<file path="src/rtl/regfile_write_arbiter_pkg.sv">
// Shared constants and types for the register file write-port arbiter.
package regfile_write_arbiter_pkg;

    localparam int DEF_DATA_WIDTH     = 32;
    localparam int DEF_REG_ADDR_WIDTH = 5;
    localparam int DEF_CNT_WIDTH      = 16;
    localparam int ZERO_REG           = 0;

    typedef enum logic {
        PORT_A = 1'b0,
        PORT_M = 1'b1
    } port_sel_t;

endpackage

</file>
<file path="src/rtl/regfile_scoreboard.sv">
// Per-register busy bits: set on reserve, cleared on commit, two read ports.
// Set wins over clear on the same register; register 0 never becomes busy.
module regfile_scoreboard
    import regfile_write_arbiter_pkg::*;
#(
    parameter int REG_ADDR_WIDTH = DEF_REG_ADDR_WIDTH
) (
    input  logic                      Clock,
    input  logic                      Reset,
    input  logic                      set_vld,
    input  logic [REG_ADDR_WIDTH-1:0] set_id,
    input  logic                      clr_vld,
    input  logic [REG_ADDR_WIDTH-1:0] clr_id,
    input  logic [REG_ADDR_WIDTH-1:0] query_a_id,
    input  logic [REG_ADDR_WIDTH-1:0] query_b_id,
    output logic                      busy_a,
    output logic                      busy_b
);

    localparam int NUM_REGS = 2 ** REG_ADDR_WIDTH;

    logic [NUM_REGS-1:0] busy;

    always_ff @(posedge Clock or posedge Reset) begin
        if (Reset) begin
            busy <= '0;
        end else begin
            if (clr_vld) begin
                busy[clr_id] <= 1'b0;
            end
            // Ordered after the clear so a same-edge reserve keeps the bit set.
            if (set_vld && (set_id != REG_ADDR_WIDTH'(ZERO_REG))) begin
                busy[set_id] <= 1'b1;
            end
        end
    end

    assign busy_a = busy[query_a_id];
    assign busy_b = busy[query_b_id];

endmodule

</file>
<file path="src/rtl/regfile_write_arbiter.sv">
// Round-robin arbiter sharing one register file write port between ALU and load
// writeback, with a registered write interface and a RAW busy scoreboard.
module regfile_write_arbiter
    import regfile_write_arbiter_pkg::*;
#(
    parameter int DATA_WIDTH     = DEF_DATA_WIDTH,
    parameter int REG_ADDR_WIDTH = DEF_REG_ADDR_WIDTH,
    parameter int CNT_WIDTH      = DEF_CNT_WIDTH
) (
    input  logic                      Clock,
    input  logic                      Reset,
    input  logic                      AValid,
    input  logic [REG_ADDR_WIDTH-1:0] ARegID,
    input  logic [DATA_WIDTH-1:0]     AData,
    output logic                      AReady,
    input  logic                      MValid,
    input  logic [REG_ADDR_WIDTH-1:0] MRegID,
    input  logic [DATA_WIDTH-1:0]     MData,
    output logic                      MReady,
    input  logic                      ReserveValid,
    input  logic [REG_ADDR_WIDTH-1:0] ReserveID,
    input  logic [REG_ADDR_WIDTH-1:0] QueryAID,
    input  logic [REG_ADDR_WIDTH-1:0] QueryBID,
    output logic                      BusyA,
    output logic                      BusyB,
    output logic                      WriteEnable,
    output logic [REG_ADDR_WIDTH-1:0] WriteRegID,
    output logic [DATA_WIDTH-1:0]     WriteData,
    output logic [CNT_WIDTH-1:0]      ConflictCount
);

    port_sel_t                 last_grant;
    logic                      tie;
    logic                      xfer;
    logic [REG_ADDR_WIDTH-1:0] xfer_id;
    logic [DATA_WIDTH-1:0]     xfer_data;

    // On a tie the port that did not win the previous tie gets the grant.
    assign tie    = AValid && MValid;
    assign AReady = AValid && (!MValid || (last_grant == PORT_M));
    assign MReady = MValid && (!AValid || (last_grant == PORT_A));

    assign xfer      = AReady || MReady;
    assign xfer_id   = AReady ? ARegID : MRegID;
    assign xfer_data = AReady ? AData  : MData;

    always_ff @(posedge Clock or posedge Reset) begin
        if (Reset) begin
            last_grant <= PORT_M;
        end else if (tie) begin
            last_grant <= AReady ? PORT_A : PORT_M;
        end
    end

    // Writes to register 0 are accepted but never reach the register file.
    always_ff @(posedge Clock or posedge Reset) begin
        if (Reset) begin
            WriteEnable <= 1'b0;
            WriteRegID  <= '0;
            WriteData   <= '0;
        end else begin
            WriteEnable <= xfer && (xfer_id != REG_ADDR_WIDTH'(ZERO_REG));
            if (xfer) begin
                WriteRegID <= xfer_id;
                WriteData  <= xfer_data;
            end
        end
    end

    always_ff @(posedge Clock or posedge Reset) begin
        if (Reset) begin
            ConflictCount <= '0;
        end else if (tie && (ConflictCount != {CNT_WIDTH{1'b1}})) begin
            ConflictCount <= ConflictCount + CNT_WIDTH'(1);
        end
    end

    regfile_scoreboard #(
        .REG_ADDR_WIDTH(REG_ADDR_WIDTH)
    ) u_scoreboard (
        .Clock      (Clock),
        .Reset      (Reset),
        .set_vld    (ReserveValid),
        .set_id     (ReserveID),
        .clr_vld    (WriteEnable),
        .clr_id     (WriteRegID),
        .query_a_id (QueryAID),
        .query_b_id (QueryBID),
        .busy_a     (BusyA),
        .busy_b     (BusyB)
    );

endmodule

</file>
<file path="config.mk">
export PLATFORM = ihp-sg13g2
export DESIGN_NAME = regfile_write_arbiter
export DESIGN_NICKNAME = d
export VERILOG_FILES = /design/src/rtl/regfile_write_arbiter_pkg.sv /design/src/rtl/regfile_scoreboard.sv /design/src/rtl/regfile_write_arbiter.sv
export SDC_FILE = /design/constraint.sdc
export NUM_CORES = 1
export LEC_CHECK = 0
export ABC_CLOCK_PERIOD_IN_PS = 2270
export BUFFER_PORTS_ARGS = -buffer_cell sg13g2_buf_2
export CORE_MARGIN = 30
export CORE_UTILIZATION = 58
export CTS_CLUSTER_DIAMETER = 60
export CTS_CLUSTER_SIZE = 4
export DETAILED_ROUTE_END_ITERATION = 10
export GPL_ROUTABILITY_DRIVEN = 0
export GPL_TIMING_DRIVEN = 0
export PLACE_DENSITY = 0.88
export SLEW_MARGIN = 20
export SYNTH_ARGS = -nofsm -noshare
export SYNTH_HDL_FRONTEND = slang
export SYNTH_HIERARCHICAL = 1
export SYNTH_SLANG_ARGS = --single-unit
</file>
<file path="constraint.sdc">
create_clock -name Clock -period 2.27 [get_ports Clock]
set_input_delay 0.5675 -clock Clock [delete_from_list [all_inputs] [get_ports Clock]]
set_output_delay 0.5675 -clock Clock [all_outputs]
set_load 0.005 [all_outputs]
</file>
==> results of run 1 <==
==> worst max-delay path: stages <==
cell and delay [ps]:
buf_8 50, buf_1 150, buf_1 140, buf_1 180
buf_1 150, buf_1 180, and2_1 120, buf_2 80
==> synth_stat cells (3+ instances only) <==
library cell / number
mux4_1: 16
dfrbpq_1: 87
inv_1: 8
nand2_1: 14
nand4_1: 8
a21oi_1: 12
o21ai_1: 137
nand3b_1: 3
and3_1: 3
or2_1: 3
buf_1: 27
xnor2_1: 4
buf_8: 3
nand3_1: 50
nor2b_1: 7
nor3_1: 9
nor2_1: 9
a21o_1: 38
mux2_1: 10
and2_1: 4
nand2b_1: 45
==> logic make-up (layout without fill, tap and decap cells) <==
group / Yosys count / in the layout / synth area share
multiplexers: 28 / 28 / 0.0928
flip-flops: 87 / 87 / 0.476
AO/OA/AOI/OAI: 188 / 188 / 0.206
AND/OR/NAND/NOR: 163 / 163 / 0.169
buffers and inverters: 41 / 253 / 0.0458
XOR/XNOR: 6 / 6 / 0.00973
==> worst min-delay path by stage <==
stage	slack, ps	endpoint	depth (start not counted)
4_1_cts	300	u_scoreboard/busy[0]	2
5_1_grt	320	u_scoreboard/busy[0]	2
6_report	310	u_scoreboard/busy[0]	2
3_5_place_dp	280	u_scoreboard/busy[0]	2
2_1_floorplan	260	u_scoreboard/busy[0]	2
3_3_place_gp	280	u_scoreboard/busy[0]	2
==> cells in the final DEF, fill, tap and decap left out, types with 3 or more instances in the layout <==
| master | instances |
|---|---|
| buf_2 | 146 |
| o21ai_1 | 137 |
| dfrbpq_1 | 87 |
| buf_1 | 68 |
| nand3_1 | 50 |
| nand2b_1 | 45 |
| a21o_1 | 38 |
| buf_8 | 19 |
| inv_1 | 17 |
| mux4_1 | 16 |
| nand2_1 | 14 |
| a21oi_1 | 12 |
| mux2_1 | 10 |
| nor2_1 | 9 |
| nor3_1 | 9 |
| nand4_1 | 8 |
| nor2b_1 | 7 |
| and2_1 | 4 |
| xnor2_1 | 4 |
| or2_1 | 3 |
| and3_1 | 3 |
| nand3b_1 | 3 |
==> cell type report <==
| type | instances | area share |
|---|---|---|
| multi-input cells | 385 | 0.389 |
| plain buffers | 33 | 0.0333 |
| inverters | 8 | 0.00396 |
| clock buffers | 17 | 0.0356 |
| repair buffers | 186 | 0.147 |
| flip-flops and latches | 87 | 0.387 |
| clock inverters | 9 | 0.00445 |
==> flip-flops by register name, indices dropped and copies added (netlist names) <==
| signal | count |
|---|---|
| WriteRegID | 5 |
| ConflictCount | 16 |
| WriteData | 32 |
| u_scoreboard/busy | 32 |
| WriteEnable | 1 |
| last_grant | 1 |
==> stage by stage <==
| stage | util | cell area [um^2] |
|---|---|---|
| after CTS | 0.735 | 11000 |
| after global routing | 0.735 | 11000 |
| after floorplan | - | 8950 |
| final | 0.735 | 11000 |
| after detailed placement | 0.705 | 10600 |
| after global placement | 0.685 | 10300 |
==> routing by layer <==
metal | GRT usage | vias up | part of all wire
Metal1 | - | 2375 | -
Metal2 | 0.258 | 2334 | 0.51
Metal4 | 0.000914 | 4 | 0.076
Metal3 | 0.138 | 289 | 0.42
Metal5 | 0 | - | 0.0016
==> power breakdown <==
part / internal [W] / total, W / switching (W)
logic: 0.000585 / 0.00119 / 0.000607
clock network: 0.000543 / 0.000942 / 0.000399
registers: 0.00268 / 0.00293 / 0.000247
total: 0.00381 / 0.00506 / 0.00125
==> run metrics, run 1 <==
RSZ-0062 raised after global routing false; Die X 184 um; global-route wire length before repair 36.2 mm; GRT Residual Overflow 0; Final #Nets 812; Final min period 2190 ps; Hold WS 307 ps; Worst-Skew Late Latency between 300 and 400 ps; slew of the pin with the lowest slew margin 315 ps; wire length on Metal3 10.3 mm; FMAX 0.457 GHz; Antenna Violating Nets Remaining 0; pre-CTS setup slack a little over 100 ps; Die Height roughly 180 um; Post-Syn Area 8950 um^2; post-CTS sizing 0; worst hold path type register to register; synthesized instance count 513; Yosys top cell by area dfrbpq_1; io pins 152; Hold Buf Count CTS 0; max-fanout violation count 1; Vias/cell 6.90; area occupied by multi-input gates around 4300 um^2; Die ar. 33,900 um^2; Initial Utilization 0.598; Pins Over Slew Limit 0; Avg Inst Size Synth 17.4 um^2; CP startpoint kind input pin; maximum vdd drop 0.00866 V; CTS clk-pin slew, worst paths around 30 ps; sinks on the clock net 87; number of global-route vias before repair 4,771; GRT Util Overall 0.0957; Fin Clk Skew roughly 3.7 ps; Layout Cells excl Fill 725; Pwr Total 0.00506 W; crit path to MReady; Worst EP arrival approximately 1600 ps; DRT iter0 DRCs 431; placed cell count ~700; largest net degree at the start of global routing 17; Post-CTS Setup Inserts 0; Core Box Area 15,000 um^2; worst reg2reg endpoint WriteData[11]; register cell area after layout 4260 um^2; initial antenna violation count 0; post-detail-place hpwl 19.9 mm; Final period util 0.965; Port Buffers 145; CP Class input pin to output port; slew margin rel. 0.874; Num CTS Buffers 17; P_leak ~330 nW; H-tree levels 4; routed wl Metal4 1.87 mm; DR vias about 5,000; DRC Markers 0; setup_tns 0 ps; WL per Instance 34.1 um; n_diodes 0; Main synth FF type dfrbpq_1; Fillers 657; failing checks max-fanout violations; Std-Cell Rows 32; sequential area share after synthesis 0.476; Max Root-Sink Buffers 2; first-pass iteration count of the detailed router 5; critical path launch point MValid; #FFs+latches synth 87; outcome finished, violations left; R2R cell count 8; hold path start u_scoreboard/busy[0]; WL final 24.7 mm; number of warnings issued by yosys 4; wl on Metal2 approximately 13 mm; syn_nets 607; critical path peak fanout 8; tap cells 0; maxcap violations 0; Fin. Hold Viols 0; Worst R2R Start last_grant; top cells by area, synth dfrbpq_1 (48%), o21ai_1 (14%), mux4_1 (6.8%); share of cells above drive strength 1 0.240; CTS tree done; CP required 1700 ps; R2R setup slack between 900 and 1000 ps; Netlist cell types 32; area delta synth->final 22.9%; top-area cell type share of the netlist area 0.476; pwr dens 460 nW/um^2; CTS root buffer buf_4; crit path capture type output port; Worst Slack Setup Final 80.3 ps; # setup viols final 0
Power figures use the tool's default switching activity.
==> run 2: changes to the inputs <==
--- a/config.mk
+++ b/config.mk
@@ -8,13 +8,12 @@
 export ABC_CLOCK_PERIOD_IN_PS = 2270
 export BUFFER_PORTS_ARGS = -buffer_cell sg13g2_buf_2
 export CORE_MARGIN = 30
-export CORE_UTILIZATION = 58
+export CORE_UTILIZATION = 25
 export CTS_CLUSTER_DIAMETER = 60
 export CTS_CLUSTER_SIZE = 4
 export DETAILED_ROUTE_END_ITERATION = 10
 export GPL_ROUTABILITY_DRIVEN = 0
 export GPL_TIMING_DRIVEN = 0
-export PLACE_DENSITY = 0.88
 export SLEW_MARGIN = 20
 export SYNTH_ARGS = -nofsm -noshare
 export SYNTH_HDL_FRONTEND = slang
==> run metrics, run 2 (synthesis results as in run 1) <==
hold path start u_scoreboard/busy[0]; Initial Utilization 0.256; # setup viols final 0; max-fanout violation count 1; n_diodes 0; CTS tree done; Worst R2R Start last_grant; routed wl Metal4 909 um; global-route wire length before repair 38.2 mm; worst hold path type register to register; worst reg2reg endpoint WriteData[13]; CP Class input pin to output port; WL per Instance 36.9 um; Cell Area, Placed 10,600 um^2; Vias/cell approximately 6.5; tap cells 0; Hold Buf Count CTS 0; Pins Over Slew Limit 0; slew of the pin with the lowest slew margin 303 ps; Final Instance Area about 11,000 um^2; largest net degree at the start of global routing 17; share of cells above drive strength 1 0.240; area delta synth->final 26.9%; P_leak 1540 nW; Die ar. around 62,000 um^2; end of the worst hold path u_scoreboard/busy[0]; Antenna Violating Nets Remaining 0; H-tree levels 4; DR vias 4,696; Final min period between 1500 and 2000 ps; R2R setup slack 1000 ps; wire length on Metal3 approximately 12 mm; Max Root-Sink Buffers 2; hold depth 2; Final period util 0.869; post-CTS sizing 0; FMAX 0.507 GHz; GRT Util Overall 0.0564; critical path peak fanout 8; Fin Clk Skew around 6.0 ps; Pwr Total 0.00568 W; maxcap violations 0; Top Registers WriteData (32), u_scoreboard/busy (32), ConflictCount (16); Post-CTS Setup Inserts 0; pwr dens 500 nW/um^2; initial antenna violation count 0; most frequent cells in the layout buf_2 (146), o21ai_1 (137), dfrbpq_1 (87), buf_1 (68), nand3_1 (50); CTS clk-pin slew, worst paths around 30 ps; Worst-Skew Late Latency 300 ps; Fin. Hold Viols 0; Core Box Area around 35,000 um^2; R2R cell count 8; Die X between 200 and 250 um; wl on Metal2 13.9 mm; crit path capture type output port; post-detail-place hpwl 22.0 mm; io pins 152; CP required 1700 ps; critical path launch point MValid; WL final 26.7 mm; Fillers around 2,300; DRT iter0 DRCs 375; commonest non-fill, non-tap cell in the layout buf_2; Hold WS 299 ps; Die Height 249 um; number of global-route vias before repair 4,885; pre-CTS setup slack 265 ps; Worst EP arrival 1400 ps; Std-Cell Rows 49; outcome finished, violations left; failing checks max-fanout violations; GRT Residual Overflow 0; DRC Markers 0; first-pass iteration count of the detailed router 4; CP startpoint kind input pin; sinks on the clock net 87; maximum vdd drop 0.0176 V; slew margin rel. 0.879; Num CTS Buffers 17; Port Buffers 145; RSZ-0062 raised after global routing false; Worst Slack Setup Final 298 ps; CTS root buffer buf_8; Final #Nets 812
[run 2: worst max path at each step]
stage | end | slack [ps] | cells past startpoint
detailed placement | MReady | 270 | 7
floorplan | ConflictCount[0] | 530 | 1
global route | MReady | 210 | 7
finish | MReady | 300 | 7
global placement | WriteData[15] | -90 | 2
CTS | MReady | 260 | 7
[run 2: stage by stage]
stage	cells	utilization	setup TNS [ps]
after global routing	725	0.325	0
after detailed placement	699	0.302	0
after CTS	725	0.325	0
after floorplan	513	-	0
final	725	0.325	0
after global placement	658	0.294	-3650
[run 2: final cells by class]
class,instances,area (um^2),area share
multi-input cells,385,4280,0.377
flip-flops and latches,87,4260,0.375
repair buffers,186,1610,0.142
clock buffers,17,749,0.0660
plain buffers,33,367,0.0323
clock inverters,9,49.0,0.00431
inverters,8,43.5,0.00383
[run 2: power by group]
| part | switching [W] | internal (W) |
|---|---|---|
| sequential | 0.000264 | 0.00268 |
| clock | 0.000511 | 0.00107 |
| combinational | 0.000565 | 0.000584 |
[run 2: worst max-delay path, stage by stage]
cell    delay [ps]
buf_8           50
buf_1          160
buf_1          140
buf_1          180
buf_1          130
and2_1          90
buf_2           90
[run 2: metal layers]
| metal | GRT usage | vias up | part of all wire |
|---|---|---|---|
| Metal1 | - | 2373 | - |
| Metal2 | 0.140 | 2202 | 0.52 |
| Metal3 | 0.0904 | 121 | 0.45 |
| Metal4 | 0.000349 | 0 | 0.034 |
| Metal5 | 0 | - | 0 |
